**src/rtl/genius_pkg.sv**
```systemverilog
// Shared constants for the Genius game datapath: symbol width, colour
// encodings with their one-hot LED patterns, and the playback FSM encoding.
package genius_pkg;

   localparam int SYM_W = 2;

   // Colour codes as stored in the sequence register
   localparam logic [1:0] COL_GREEN  = 2'd0;
   localparam logic [1:0] COL_RED    = 2'd1;
   localparam logic [1:0] COL_YELLOW = 2'd2;
   localparam logic [1:0] COL_BLUE   = 2'd3;

   // LED patterns, bit position matches the KEY the player presses
   localparam logic [3:0] LED_GREEN  = 4'b0001;
   localparam logic [3:0] LED_RED    = 4'b0010;
   localparam logic [3:0] LED_YELLOW = 4'b0100;
   localparam logic [3:0] LED_BLUE   = 4'b1000;

   // Playback FSM encoding
   localparam logic [1:0] ST_IDLE = 2'd0;
   localparam logic [1:0] ST_ON   = 2'd1;
   localparam logic [1:0] ST_OFF  = 2'd2;
   localparam logic [1:0] ST_DONE = 2'd3;

   // Colour code to one-hot LED pattern
   function automatic logic [3:0] sym_to_led(input logic [SYM_W-1:0] sym);
      logic [3:0] led;
      led = 4'b0000;
      case (sym)
         COL_GREEN:  led = LED_GREEN;
         COL_RED:    led = LED_RED;
         COL_YELLOW: led = LED_YELLOW;
         COL_BLUE:   led = LED_BLUE;
         default:    led = 4'b0000;
      endcase
      return led;
   endfunction

endpackage

```
**src/rtl/genius_interval_timer.sv**
```systemverilog
// Loadable down-counter used for both the lit and dark intervals.
// Loading value N gives an expiry N+1 cycles later; the counter rests at 0.
module genius_interval_timer #(
   parameter int TW = 2
) (
   input  logic          clk_i,
   input  logic          rst_ni,
   input  logic          load_i,
   input  logic [TW-1:0] value_i,
   output logic          expired_o
);

   logic [TW-1:0] count_q;

   // Count down to zero and hold; a load always wins
   always_ff @(posedge clk_i or negedge rst_ni) begin
      if (!rst_ni) begin
         count_q <= '0;
      end else if (load_i) begin
         count_q <= value_i;
      end else if (count_q != '0) begin
         count_q <= count_q - 1'b1;
      end
   end

   assign expired_o = (count_q == '0);

endmodule

```
**src/rtl/genius_seq_player.sv**
```systemverilog
// Plays the latched Genius colour sequence on the four LEDs, one symbol per
// lit/dark interval, and pulses end_fpga_o when the round is complete.
// Optional feature macro: GENIUS_SPEEDUP_EN halves the lit time once the
// round reaches half the maximum sequence length.
// Handshake: start_i is a single-cycle request taken only while busy_o is
// low; end_fpga_o is a one-cycle pulse coinciding with the last busy cycle.
module genius_seq_player #(
   parameter int SEQ_LEN    = 16,
   parameter int SYM_W      = genius_pkg::SYM_W,
   parameter int ON_CYCLES  = 25_000_000,
   parameter int OFF_CYCLES = 12_500_000,
   parameter int IDX_W      = $clog2(SEQ_LEN) + 1
) (
   input  logic                     clock_50,
   input  logic                     reset_n,
   input  logic                     start_i,
   input  logic [IDX_W-1:0]         round_i,
   input  logic [SEQ_LEN*SYM_W-1:0] seq_i,
   output logic [3:0]               leds_o,
   output logic [IDX_W-1:0]         idx_o,
   output logic                     busy_o,
   output logic                     end_fpga_o,
   output logic [1:0]               dbg_state_o
);

   import genius_pkg::*;

   localparam int MAX_CYC = (ON_CYCLES > OFF_CYCLES) ? ON_CYCLES : OFF_CYCLES;
   localparam int TW      = (MAX_CYC > 1) ? $clog2(MAX_CYC) : 1;
   localparam logic [TW-1:0]    ON_LOAD   = TW'(ON_CYCLES - 1);
   localparam logic [TW-1:0]    OFF_LOAD  = TW'(OFF_CYCLES - 1);
   localparam logic [IDX_W-1:0] MAX_ROUND = IDX_W'(SEQ_LEN);

   logic [1:0]               state_q, state_d;
   logic [SEQ_LEN*SYM_W-1:0] seq_q, seq_d;
   logic [IDX_W-1:0]         round_q, round_d;
   logic [IDX_W-1:0]         idx_q, idx_d;
   logic [3:0]               leds_q, leds_d;
   logic                     busy_q, busy_d;
   logic                     end_q, end_d;

   logic                     tmr_load;
   logic [TW-1:0]            tmr_value;
   logic                     tmr_expired;

   logic [IDX_W-1:0]         round_clamp;
   logic [IDX_W-1:0]         idx_inc;
   logic [IDX_W-2:0]         sel_next;
   logic [SYM_W-1:0]         sym_next;
   logic [TW-1:0]            on_load_start;
   logic [TW-1:0]            on_load_run;

   assign round_clamp = (round_i > MAX_ROUND) ? MAX_ROUND : round_i;
   assign idx_inc     = idx_q + 1'b1;
   // idx_inc only reaches SEQ_LEN when going to DONE, so wrapping the select is safe
   assign sel_next    = idx_inc[IDX_W-2:0];
   assign sym_next    = seq_q[sel_next*SYM_W +: SYM_W];

`ifdef GENIUS_SPEEDUP_EN
   localparam logic [TW-1:0]    ON_FAST_LOAD = TW'((ON_CYCLES >> 1) - 1);
   localparam logic [IDX_W-1:0] FAST_ROUND   = IDX_W'(SEQ_LEN / 2);
   assign on_load_start = (round_clamp >= FAST_ROUND) ? ON_FAST_LOAD : ON_LOAD;
   assign on_load_run   = (round_q >= FAST_ROUND) ? ON_FAST_LOAD : ON_LOAD;
`else
   assign on_load_start = ON_LOAD;
   assign on_load_run   = ON_LOAD;
`endif

   genius_interval_timer #(.TW(TW)) u_timer (
      .clk_i     (clock_50),
      .rst_ni    (reset_n),
      .load_i    (tmr_load),
      .value_i   (tmr_value),
      .expired_o (tmr_expired)
   );

   // Next-state logic: LED pattern is decided one cycle early so it is registered
   always_comb begin
      state_d   = state_q;
      seq_d     = seq_q;
      round_d   = round_q;
      idx_d     = idx_q;
      leds_d    = leds_q;
      end_d     = 1'b0;
      tmr_load  = 1'b0;
      tmr_value = OFF_LOAD;
      case (state_q)
         ST_IDLE: begin
            if (start_i) begin
               seq_d     = seq_i;
               round_d   = round_clamp;
               idx_d     = '0;
               tmr_load  = 1'b1;
               tmr_value = on_load_start;
               if (round_i == '0) begin
                  state_d = ST_DONE;
                  end_d   = 1'b1;
                  leds_d  = 4'b0000;
               end else begin
                  state_d = ST_ON;
                  leds_d  = sym_to_led(seq_i[SYM_W-1:0]);
               end
            end
         end
         ST_ON: begin
            if (tmr_expired) begin
               state_d   = ST_OFF;
               leds_d    = 4'b0000;
               tmr_load  = 1'b1;
               tmr_value = OFF_LOAD;
            end
         end
         ST_OFF: begin
            if (tmr_expired) begin
               idx_d = idx_inc;
               if (idx_inc == round_q) begin
                  state_d = ST_DONE;
                  end_d   = 1'b1;
               end else begin
                  state_d   = ST_ON;
                  leds_d    = sym_to_led(sym_next);
                  tmr_load  = 1'b1;
                  tmr_value = on_load_run;
               end
            end
         end
         ST_DONE: state_d = ST_IDLE;
         default: state_d = ST_IDLE;
      endcase
      busy_d = (state_d != ST_IDLE);
   end

   // State and output registers, cleared asynchronously
   always_ff @(posedge clock_50 or negedge reset_n) begin
      if (!reset_n) begin
         state_q <= ST_IDLE;
         seq_q   <= '0;
         round_q <= '0;
         idx_q   <= '0;
         leds_q  <= '0;
         busy_q  <= 1'b0;
         end_q   <= 1'b0;
      end else begin
         state_q <= state_d;
         seq_q   <= seq_d;
         round_q <= round_d;
         idx_q   <= idx_d;
         leds_q  <= leds_d;
         busy_q  <= busy_d;
         end_q   <= end_d;
      end
   end

   assign leds_o      = leds_q;
   assign idx_o       = idx_q;
   assign busy_o      = busy_q;
   assign end_fpga_o  = end_q;
   assign dbg_state_o = state_q;

endmodule

```
**config.mk**
```make
export PLATFORM = asap7
export DESIGN_NAME = genius_seq_player
export DESIGN_NICKNAME = d
export VERILOG_FILES = /design/src/rtl/genius_pkg.sv /design/src/rtl/genius_interval_timer.sv /design/src/rtl/genius_seq_player.sv
export SDC_FILE = /design/constraint.sdc
export NUM_CORES = 1
export LEC_CHECK = 0
export BUFFER_PORTS_ARGS = -buffer_cell BUFx2_ASAP7_75t_R
export CORE_MARGIN = 1.5
export CORE_UTILIZATION = 30
export CORNER = WC
export DETAILED_ROUTE_END_ITERATION = 8
export HOLD_SLACK_MARGIN = 3.0
export PLACE_DENSITY_LB_ADDON = 0.3
export SETUP_SLACK_MARGIN = 2.0
export SLEW_MARGIN = 30
export SYNTH_ARGS = -nofsm -noshare
export SYNTH_HDL_FRONTEND = slang
export SYNTH_HIERARCHICAL = 1
export SYNTH_MINIMUM_KEEP_SIZE = 0
export SYNTH_SLANG_ARGS = --single-unit
```
**constraint.sdc**
```tcl
# times in ps, capacitances in fF
create_clock -name clock_50 -period 670 [get_ports clock_50]
set_input_delay 0 -clock clock_50 [delete_from_list [all_inputs] [get_ports clock_50]]
set_output_delay 0 -clock clock_50 [all_outputs]
set_load 5 [all_outputs]
```
* After elaboration in Yosys (flattened, before gate mapping)
Cells that the tools add are included.
** Word-level totals
- Flip-flop bits (word level) :: 75
- Input bits :: 40
- Output and inout port bits :: 13
- Logic and storage cells :: 73
** Operators by class
- Add/sub/neg operators :: 2
- $lt $le $gt $ge :: 1
- Equality and inequality tests :: 14
- Shift operators :: 1
- Muxes and demuxes :: 34
- Reductions and logical operators :: 13
** Operator list (count)
- 2-to-1 mux 25 bit :: 5
- one-hot mux 25 bit (2 select lines) :: 1
- one-hot mux 4 bit (4 select lines) :: 2
- indexed part select 32 x 6 -> 2 bit :: 1
- logical NOT 25 bit :: 1
- nonzero test 25 bit :: 1
- subtractor 25 x 1 -> 25 bit (second input constant) :: 1
- 2-to-1 mux 4 bit :: 5
- 2-to-1 mux 5 bit :: 3
- == test 2 bit (second input constant) :: 6
- one-hot mux 4 bit (3 select lines) :: 1
- 2-to-1 mux 2 bit :: 5
- one-hot mux 5 bit (2 select lines) :: 1
- 2-to-1 mux 1 bit :: 8
- inequality test 2 bit (second input constant) :: 4
- one-hot mux 2 bit (4 select lines) :: 1
- == test 2 x 1 -> 1 bit (second input constant) :: 3
- logical NOT 2 bit :: 3
- nonzero test 2 bit :: 3
- adder 5 x 1 -> 5 bit (second input constant) :: 1
- == test 5 bit :: 1
- > comparator 5 bit (second input constant) :: 1
- logical NOT 5 bit :: 1
- AND reduction 5 bit :: 1
- other kinds (5) :: 5

* Logic depth before layout (Yosys ltp)
Gate-level depths: netlist of run 1.
- Word-level depth :: 7
- Depth in mapped cells :: 13
- Gate-level depth less buffers :: 10

* By module
Netlist of run 1, hierarchy kept.
** Modules (own cells, without submodules)
- genius_seq_player :: times used 1, cells each 292, area each 40.941 µm², seq. area each 18.954 µm²
- genius_interval_timer :: times used 1, cells each 145, area each 23.970 µm², seq. area each 9.477 µm²

* Least setup slack after synthesis of run 1
No wires, ideal clock.
- Kind :: register -> register
- From :: register u_timer.count_q[0]
- To :: register u_timer.count_q[22]
- Data arrival time :: 736.7 ps
- Data required time :: 659.4 ps
- Setup slack :: -77.3 ps
- Stages on the path, launching flop included :: 14
- Cells stage by stage :: DFFASRHQNx1 AND5x2 AND5x2 AND4x1 BUFx6f AND3x1 OA31x2 NOR2x1 INVx1 INVx1 BUFx6f OR2x2 OA211x2 BUFx6f
** Between the ends
- Word-level cells in the longest chain between the ends :: 4
** RTL lines
- start, declared :: RTL line genius_interval_timer.sv:13 : logic [TW-1:0] count_q;
- start signal, assigned :: RTL line genius_interval_timer.sv:20 : count_q <= value_i;
- start signal, assigned :: RTL line genius_interval_timer.sv:22 : count_q <= count_q - 1'b1;
- logical NOT 25 bit * :: RTL line genius_interval_timer.sv:26 : assign expired_o = (count_q == '0);
- named net tmr_expired :: RTL line genius_seq_player.sv:44 : logic tmr_expired;
- 2-to-1 mux 1 bit (on tied branches) :: RTL line genius_seq_player.sv:114, genius_seq_player.sv:106
- one-hot mux 1 bit (3 select lines) * :: RTL line genius_seq_player.sv:87 : case (state_q)
- named net tmr_load :: RTL line genius_seq_player.sv:42 : logic tmr_load;
- 2-to-1 mux 25 bit / nonzero test 2 bit (equally long branches)
Mark *: on every way through the listed nets, which the timed path passes. The rest lies on a longest branch. The select of a mux whose other input is x is not followed.
A chain may end at the register's enable or synchronous reset.

* Worst setup path after layout of run 1
- From :: register u_timer.count_q[11]
- To :: register u_timer.count_q[23]
The elaborated chain is that of the path after synthesis.

==> results of run 1 <==
## registers in the layout, summed over array words and instances (netlist names)
signal	cells
seq_q	32
u_timer/count_q	25
idx_o	5
round_q	5
leds_o	4
dbg_state_o	2
busy_o	1
end_fpga_o	1
## timing repair
| item | 4_1_cts | 5_1_grt |
|---|---|---|
| setup buffers | 0 | 7 |
| hold buffers | 117 | 4 |
| hold endpoints to repair | 86 | 4 |
| endpoints found under the setup margin | 0 | 9 |
## per-stage QoR
step / worst slack [ps] / hold slack (ps) / cells / TNS [ps] / util [%]
floorplan: -1.48 / -28.2 / 529 / -2.81 / -
global placement: 37.0 / 36.3 / 675 / 0 / 34.7
detailed placement: 26.5 / 36.5 / 677 / 0 / 34.8
CTS: 18.8 / 3.45 / 810 / 0 / 39.6
global route: 4.61 / 3.07 / 821 / 0 / 40.0
finish: 30.4 / 10.8 / 821 / 0 / 40.0
## worst max-delay path, delay by kind of cell (launching register included)
kind	cells	cell delay, ps
DFF	1	103
AOI/OAI and AO/OA	2	107
buffers and inverters	2	71
and+or+nand+nor	6	326
## how the worst max path moves through the flow
stage	from	end	slack, ps	cells past startpoint
2_1_floorplan	u_timer/count_q[9]	u_timer/count_q[22]	-1	13
3_3_place_gp	u_timer/count_q[1]	u_timer/count_q[23]	37	10
3_5_place_dp	u_timer/count_q[10]	u_timer/count_q[23]	26	10
4_1_cts	u_timer/count_q[1]	u_timer/count_q[23]	19	10
5_1_grt	u_timer/count_q[11]	u_timer/count_q[23]	5	10
6_report	u_timer/count_q[11]	u_timer/count_q[23]	30	10
## per-layer routing
layer | part of all wire (%) | global-route usage [%] | vias to the layer above
M1 | - | - | 1959
M2 | 39 | 11.7 | 2773
M3 | 52 | 11.9 | 181
M4 | 7.0 | 2.11 | 30
M5 | 2.2 | 1.39 | 0
M6 | 0 | 0 | 0
M7 | 0 | 0 | -
## layout make-up
class | instances | area [µm²] | share of cell area, %
multi-input cells | 294 | 31.9 | 37.2
flip-flops and latches | 75 | 28.4 | 33.2
repair buffers | 199 | 14.8 | 17.3
tie cells | 95 | 4.16 | 4.85
well taps | 108 | 3.15 | 3.68
inverters | 34 | 1.57 | 1.84
clock buffers | 13 | 1.41 | 1.65
clock inverters | 3 | 0.262 | 0.306
## cells in the mapped netlist (2+ instances only)
master       instances  area share, %
AO221x1              4           0.90
AOI211x1             2           0.54
OR2x2               17            2.3
AND2x2              25            3.4
AND4x1              10            1.6
AOI21x1              7            1.3
OR4x1                6           0.94
OAI21x1              7            1.3
BUFx2               17            1.9
OA222x2              2           0.54
AO32x1               2           0.36
OA31x2               2           0.67
AND5x1               4           0.72
AO22x1               3           0.61
DFFASRHQNx1         75             44
OR3x1                5           0.67
OA21x2              16            2.5
AO21x1              48            6.5
NAND2x1             15            2.0
AND5x2               2           0.90
OAI22x1              3           0.67
AO22x2              10            2.2
XOR2x2               7            1.7
NOR2x1              31            4.2
AND3x1              27            3.6
OA211x2             14            2.5
TIEHIx1              2           0.13
BUFx6f              12            2.7
BUFx3                2           0.27
XNOR2x2             16            4.0
INVx1               34            2.3
## power by group
group | internal, mW | leakage (nW) | switching (mW)
clock | 0.0308 | 27.6 | 0.0365
combinational | 0.0617 | 682 | 0.0364
sequential | 0.111 | 174 | 0.0184
## logic make-up after synthesis
| logic type | share of synthesized area, % |
|---|---|
| other | 0.202 |
| AOI/OAI and AO/OA | 21.5 |
| and+or+nand+nor | 21.4 |
| DFF | 43.8 |
| xor gates and xnor gates | 5.95 |
| buffers and inverters | 7.17 |
==> impl_metrics.py, run 1 <==
metrics = {
    "power": {
        "finalPower_mw": 0.295,
        "ir_drop_uv": 1410,
        "cellLeakagePower_nw": 883,
        "p_per_area_nw_per_um2": 3450,
    },
    "worst_setup_path": {
        "reg2reg_from": "u_timer/count_q[11]",
        "slowest_stage": "DFFASRHQNx1",
        "arrival_ps": 705,
        "r2r_slack_ps": 30,
        "critPathMaxFanout": 16,
        "end_kind": "flop",
        "required_ps": 735,
        "start_kind": "flop",
        "critical_path_class": "flop to flop",
        "worstReg2RegEnd": "u_timer/count_q[23]",
        "critical_path.max_stage_delay_ps": 103,
        "crit_chain": "AND5x1 -> AND5x2 -> AND4x1 -> AND3x4 -> OA31x2 -> NOR2x2 -> INVx3 -> INVx5 -> NAND2x2 -> OA211x2",
        "ff2ff_path_depth": 10,
    },
    "placement": {
        "place.gp.congestion": 0.554,
        "hpwl_um": 1040,
        "dpl_cell_area_um2": 74.6,
        "numPortBuffers": 52,
    },
    "die": {
        "die_h_um": 17.7,
        "num_io_pins": 53,
        "die_w_um": 17.7,
        "row_count": 54,
        "start_util_pct": 30.3,
        "core_area_um2": 214,
        "die-area_um2": 314,
    },
    "finish": {
        "final_nets": 748,
        "final_design_area_no_fill_um2": 85.7,
        "syn_to_final_growth_pct": 32.0,
        "layout_common_cells": "196 x BUFx2, 91 x TIEHIx1, 75 x DFFASRHQNx1",
        "drive_above_1_share_pct": 46.8,
        "fill_cells": 1083,
        "num_antenna_cells": 0,
        "layout_commonest_cell": "BUFx2",
    },
    "synth": {
        "ys_seq_area_share_pct": 43.8,
        "synth_cell_type_count": 41,
        "ys_warn_count": 33,
        "async_reset_ff_share_pct": 100,
        "synth.ff_latch_count": 75,
        "synth.avg_cell_area_um2": 0.149,
        "synthesis.instances": 437,
        "ys.flop_type": "DFFASRHQNx1",
        "syn_area_um2": 64.9,
    },
    "global_routing": {
        "grt_use_total_pct": 5.58,
        "grt_pass1_wl_um": 2300,
        "gr-total-overflow": 0,
        "grt_pass1_vias": 4828,
        "grt_max_degree": 43,
    },
    "timing": {
        "drv_slew": 0,
        "tightest_slew_ps": 162,
        "clock_skew_ps": 6.07,
        "finalCritPeriodShare_pct": 95.5,
        "timing.final.hold_violations": 0,
        "grt_setup_unrepaired": "no",
        "fmaxAchievable_mhz": 1560,
        "period_needed_ps": 640,
        "slew_headroom_pct": 49.3,
        "setup-violations-final": 0,
    },
    "cts": {
        "path_clk_slew_ps": 36,
        "insertion_delay_ps": 92,
        "cts_tree": "done",
        "cts_buffers": 9,
        "clk_path_buf_depth": 2,
        "htree_levels": 3,
        "clock-sinks": 75,
        "root_buffer": "BUFx4",
    },
    "routing": {
        "dr_wl_m4_um": 101,
        "via_count": 4943,
        "drt-initial-drc-count": 111,
        "wl_m3_um": 742,
        "wire_per_inst_um": 1.75,
        "ant_nets": 0,
        "wl_m2_um": 557,
        "wl_um": 1430,
        "firstDrtPassIters": 4,
        "vias_per_cell": 6.02,
        "drc": 0,
    },
    "min_path": {
        "hp-class": "input port to flop",
        "hp-start": "seq_i[21]",
        "hold_end": "seq_q[21]",
        "hold_path_depth": 5,
    },
    "run_status": {
        "status": "completed",
    },
    "run": {
        "max-cap-violations": 0,
    },
}
Power figures use the tool's default switching activity.
==> inputs of run 2 (changes only) <==
CORE_UTILIZATION = 40   (was 30)
PLACE_DENSITY = 0.66   (was not set)
PLACE_DENSITY_LB_ADDON = not set   (was 0.3)
==> run 2 against run 1 <==
Effect of this change:
- final cell count fell by 2.8%
- critical path depth did not move
- utilization rose by 14 points
- die area fell by 21%
- sequential share of layout area rose by 0.25 points
- critical path type unchanged
- critical endpoint unchanged
- highest routed layer unchanged
==> impl_metrics.py, run 2 (synthesis results as in run 1) <==
metrics = {
    "worst_setup_path": {
        "critical_path.max_stage_delay_ps": 107,
        "critical_path_class": "flop to flop",
        "start_kind": "flop",
        "arrival_ps": 702,
        "end_kind": "flop",
        "crit_buf_inv": 2,
        "worstReg2RegEnd": "u_timer/count_q[23]",
        "crit_end": "u_timer/count_q[23]",
        "required_ps": 735,
        "slowest_stage": "DFFASRHQNx1",
        "critPathMaxFanout": 16,
        "ff2ff_path_depth": 10,
        "r2r_slack_ps": 33,
        "crit_top_cell": "AND5x2",
        "crit_start": "u_timer/count_q[2]",
        "path_depth": 10,
        "critPathTopFamily": "simple AND/OR/NAND/NOR gates",
        "reg2reg_from": "u_timer/count_q[2]",
        "crit_chain": "AND5x2 -> AND5x2 -> AND4x2 -> AND3x4 -> OA31x2 -> NOR2x2 -> INVx3 -> INVx4 -> NAND2x2 -> OA211x2",
    },
    "global_routing": {
        "grt_use_total_pct": 6.79,
        "grt_max_degree": 63,
        "gr-total-overflow": 0,
        "grt_pass1_wl_um": 2200,
        "grt_pass1_vias": 4685,
    },
    "finish": {
        "largest_reg_flops": 32,
        "drive_above_1_share_pct": 46.5,
        "fill_cells": 779,
        "syn_to_final_growth_pct": 31.0,
        "regMostFlops": "seq_q",
        "final_design_area_no_fill_um2": 85.0,
        "layout_common_cells": "188 x BUFx2, 91 x TIEHIx1, 75 x DFFASRHQNx1",
        "num_antenna_cells": 0,
        "final_nets": 741,
        "layout_commonest_cell": "BUFx2",
        "top_regs": "seq_q (32), u_timer/count_q (25)",
    },
    "timing": {
        "setup-violations-final": 0,
        "timing.final.hold_violations": 0,
        "slew_headroom_pct": 37.5,
        "hold_ws_ps": 10.3,
        "period_needed_ps": 637,
        "grt_setup_unrepaired": "no",
        "drv_slew": 0,
        "fmaxAchievable_mhz": 1570,
        "tightest_slew_ps": 200,
        "clock_skew_ps": 7.23,
        "setup-tns-final_ps": 0,
        "finalCritPeriodShare_pct": 95.0,
    },
    "die": {
        "start_util_pct": 41.2,
        "core_area_um2": 158,
        "row_count": 46,
        "die_h_um": 15.7,
        "die-area_um2": 248,
        "die_w_um": 15.7,
        "num_io_pins": 53,
    },
    "power": {
        "power_frac_clock_pct": 24.5,
        "cellLeakagePower_nw": 871,
        "p_sw_share_pct": 30.3,
        "internal_power_mw": 0.208,
        "power_frac_seq_pct": 42.2,
        "finalPower_mw": 0.300,
        "p_per_area_nw_per_um2": 3530,
        "ir_drop_uv": 1110,
        "combPwrFrac_pct": 33.2,
        "p_sw_mw": 0.0911,
    },
    "routing": {
        "ant_nets": 0,
        "vias_per_cell": 6.18,
        "drc": 0,
        "via_count": 4934,
        "firstDrtPassIters": 4,
        "wl_um": 1330,
        "drt-initial-drc-count": 108,
        "wire_per_inst_um": 1.67,
    },
    "cts": {
        "clock-sinks": 75,
        "path_clk_slew_ps": 36,
        "insertion_delay_ps": 95,
        "htree_levels": 3,
        "root_buffer": "BUFx4",
        "cts_tree": "done",
        "cts_buffers": 9,
        "clk_path_buf_depth": 2,
    },
    "placement": {
        "dpl_cell_area_um2": 74.4,
        "place.gp.congestion": 0.540,
        "numPortBuffers": 52,
        "hpwl_um": 960,
    },
    "run_status": {
        "status": "completed",
    },
    "run": {
        "max-cap-violations": 0,
    },
    "min_path": {
        "hp-class": "input port to flop",
    },
}
==> run 2: cell types whose count changed in the layout (fill, tap and decap cells not counted) <==
cell / previous run / this run
BUFx2: 196 / 188
BUFx10: 1 / 3
BUFx12f: 0 / 2
BUFx6f: 2 / 0
BUFx8: 2 / 0
INVx5: 2 / 0
AND4x1: 10 / 9
AND4x2: 0 / 1
BUFx3: 2 / 1
BUFx5: 0 / 1
INVx3: 2 / 3
INVx4: 1 / 2
INVx6: 0 / 1
==> run 2: power groups by stage <==
stage          sequential (mW)  combinational (mW)  clock, mW
4_1_cts                  0.127              0.0971     0.0747
5_1_grt                  0.128               0.105     0.0781
6_report                 0.127              0.0997     0.0737
3_5_place_dp             0.129              0.0844          0
3_3_place_gp             0.129              0.0831          0
2_1_floorplan            0.130              0.0680          0
==> run 2: timing repair <==
| item | in CTS | in global routing |
|---|---|---|
| hold buffers | 114 | 4 |
| setup endpoints to repair | 0 | 15 |
| setup buffers | 0 | 2 |
| hold endpoints to repair | 119 | 4 |
| resized for setup | 0 | 1 |
==> run 2: cell type report <==
class	instances	area (µm²)	area share [%]
multi-input combinational	294	31.9	37.5
tie	95	4.16	4.89
tap	92	2.68	3.16
timing repair buffer	192	14.4	17.0
clock inverter	4	0.350	0.412
clock buffer	12	1.53	1.80
sequential	75	28.4	33.4
inverter	34	1.56	1.83
==> run 2: per-stage QoR <==
step	instances	setup WS (ps)	util [%]
after floorplan	529	-1.48	-
after global placement	660	34.6	46.9
after detailed placement	662	21.2	47.2
after CTS	792	17.0	53.7
after global routing	798	12.2	53.9
final	798	33.3	53.9
==> run 2: worst min path at each step <==
stage	start	to	slack, ps	cells past startpoint
6_report	seq_i[2]	seq_q[2]	10	5
5_1_grt	seq_i[31]	seq_q[31]	4	5
4_1_cts	round_i[1]	round_q[1]	4	5
3_5_place_dp	reset_n	u_timer/count_q[13]	6	1
3_3_place_gp	seq_i[31]	seq_q[31]	36	2
2_1_floorplan	reset_n	busy_o	-28	0
==> run 2: worst reg2reg max path: stages, from the launching register on <==
cell and delay (ps):
DFFASRHQNx1 107, AND5x2 79, AND5x2 57, AND4x2 72
AND3x4 50, OA31x2 62, NOR2x2 32, INVx3 33
INVx4 36, NAND2x2 36, OA211x2 45
==> run 2: layer usage <==
metal	GRT usage, %	wire (µm)	up-vias
M3	14.1	671	231
M4	1.92	111	35
M2	14.9	504	2723
M6	0	0	0
M5	2.16	45	0
M1	-	-	1945
M7	0	0	-
==> inputs of run 3 (changes only) <==
PLACE_DENSITY = 0.71   (was 0.66)
==> run 3 against run 2 <==
Effect of this change:
- register-to-register slack lost 8 ps
- sequential power about the same
- die area did not move
- critical path depth is the same
- total power shrank 4.2%
- critical path type unchanged
- sequential share of layout area rose by 0.30 points
==> impl_metrics.py, run 3 (synthesis results as in run 1) <==
metrics = {
    "die": {
        "num_io_pins": 53,
        "core_area_um2": 158,
        "row_count": 46,
        "die_w_um": 15.7,
        "die-area_um2": 248,
        "start_util_pct": 41.2,
        "die_h_um": 15.7,
    },
    "power": {
        "cellLeakagePower_nw": 851,
        "p_per_area_nw_per_um2": 3410,
        "finalPower_mw": 0.288,
        "ir_drop_uv": 1060,
    },
    "placement": {
        "hpwl_um": 937,
        "placed_cells": 656,
        "numPortBuffers": 52,
        "place.gp.congestion": 0.542,
    },
    "finish": {
        "final_nets": 736,
        "layout_common_cells": "184 x BUFx2, 91 x TIEHIx1, 75 x DFFASRHQNx1",
        "fill_cells": 772,
        "final_util_pct": 53.5,
        "top_regs": "seq_q (32), u_timer/count_q (25)",
        "largest_reg_flops": 32,
        "layout_commonest_cell": "BUFx2",
        "syn_to_final_growth_pct": 29.8,
        "fin_cells": 793,
        "drive_above_1_share_pct": 46.1,
        "num_antenna_cells": 0,
        "regMostFlops": "seq_q",
    },
    "timing": {
        "clock_skew_ps": 8.04,
        "setup-tns-final_ps": 0,
        "slew_headroom_pct": 24.4,
        "tightest_slew_ps": 242,
        "drv_slew": 0,
        "fmaxAchievable_mhz": 1550,
        "setup-violations-final": 0,
        "grt_setup_unrepaired": "no",
        "hold_ws_ps": 6.40,
        "finalCritPeriodShare_pct": 96.2,
        "period_needed_ps": 644,
        "timing.final.hold_violations": 0,
    },
    "cts": {
        "path_clk_slew_ps": 43,
        "htree_levels": 3,
        "root_buffer": "BUFx4",
        "cts_buffers": 9,
        "insertion_delay_ps": 96,
        "clk_path_buf_depth": 2,
        "cts_tree": "done",
        "clock-sinks": 75,
    },
    "min_path": {
        "hp-start": "seq_i[3]",
        "hp-class": "input port to flop",
        "hold_path_depth": 5,
        "hold_end": "seq_q[3]",
    },
    "worst_setup_path": {
        "crit_top_cell": "AND5x2",
        "arrival_ps": 710,
        "end_kind": "flop",
        "ff2ff_path_depth": 10,
        "critPathMaxFanout": 16,
        "r2r_slack_ps": 26,
        "start_kind": "flop",
        "critical_path.max_stage_delay_ps": 109,
        "worstReg2RegEnd": "u_timer/count_q[23]",
        "critical_path_class": "flop to flop",
        "required_ps": 736,
        "slowest_stage": "DFFASRHQNx1",
        "reg2reg_from": "u_timer/count_q[2]",
        "crit_chain": "AND5x2 -> AND5x2 -> AND4x2 -> AND3x4 -> OA31x2 -> NOR2x2 -> INVx3 -> INVx4 -> NAND2x2 -> OA211x2",
    },
    "routing": {
        "drc": 0,
        "drt-initial-drc-count": 137,
        "ant_nets": 0,
        "via_count": 4998,
        "vias_per_cell": 6.30,
        "wire_per_inst_um": 1.74,
        "wl_um": 1380,
        "firstDrtPassIters": 4,
    },
    "global_routing": {
        "grt_max_degree": 63,
        "gr-total-overflow": 0,
        "grt_pass1_wl_um": 2240,
        "grt_use_total_pct": 6.93,
        "grt_pass1_vias": 4760,
    },
    "run_status": {
        "status": "completed",
    },
    "run": {
        "max-cap-violations": 0,
    },
}
## run 3: how the worst max path moves through the flow
stage                             from             endpoint  slack, ps  cells after the start
finish              u_timer/count_q[2]  u_timer/count_q[23]         26                     10
global route        u_timer/count_q[3]  u_timer/count_q[23]          5                     10
CTS                 u_timer/count_q[2]  u_timer/count_q[23]         13                     10
detailed placement  u_timer/count_q[3]  u_timer/count_q[15]         19                      9
global placement    u_timer/count_q[3]  u_timer/count_q[13]         28                      9
floorplan           u_timer/count_q[9]  u_timer/count_q[22]         -1                     13
## run 3: repair_timing
item / 4_1_cts / 5_1_grt
endpoints found under the setup margin: 0 / 18
hold buffers: 117 / 4
hold endpoints to repair: 97 / 4
setup buffers: 0 / 0
## run 3: routing by layer
metal / vias to the layer above / wire length (µm) / GRT usage [%]
M1: 1935 / - / -
M2: 2774 / 484 / 14.2
M3: 247 / 744 / 15.3
M4: 42 / 114 / 2.04
M5: 0 / 40 / 1.98
M6: 0 / 0 / 0
M7: - / 0 / 0
## run 3: layout make-up
class                   instances  area, µm²  share of cell area (%)
well taps                      92       2.68                    3.18
multi-input cells             294       31.9                    37.8
inverters                      34       1.56                    1.85
repair buffers                187       13.8                    16.4
clock inverters                 7      0.831                   0.986
flip-flops and latches         75       28.4                    33.7
tie cells                      95       4.16                    4.93
clock buffers                   9      0.919                    1.09
## run 3: power by group
group	internal [mW]	leakage, nW	switching (mW)	total [mW]
clock	0.0234	24.9	0.0404	0.0638
combinational	0.0590	653	0.0357	0.0953
sequential	0.111	174	0.0177	0.128
total	0.193	851	0.0937	0.288
## run 3: critical path: cells and delay by family, from the launching register on
family,cells,cell delay [ps]
AO/OA/AOI/OAI,2,108
buffers and inverters,2,67
flip-flops,1,109
AND/OR/NAND/NOR,6,327
## run 3: stage by stage
step	instance area (µm²)	setup WS, ps
after floorplan	69.3	-1.48
after global placement	73.6	28.0
after detailed placement	73.6	19.3
after CTS	84.0	13.0
after global routing	84.3	5.29
final	84.3	25.6
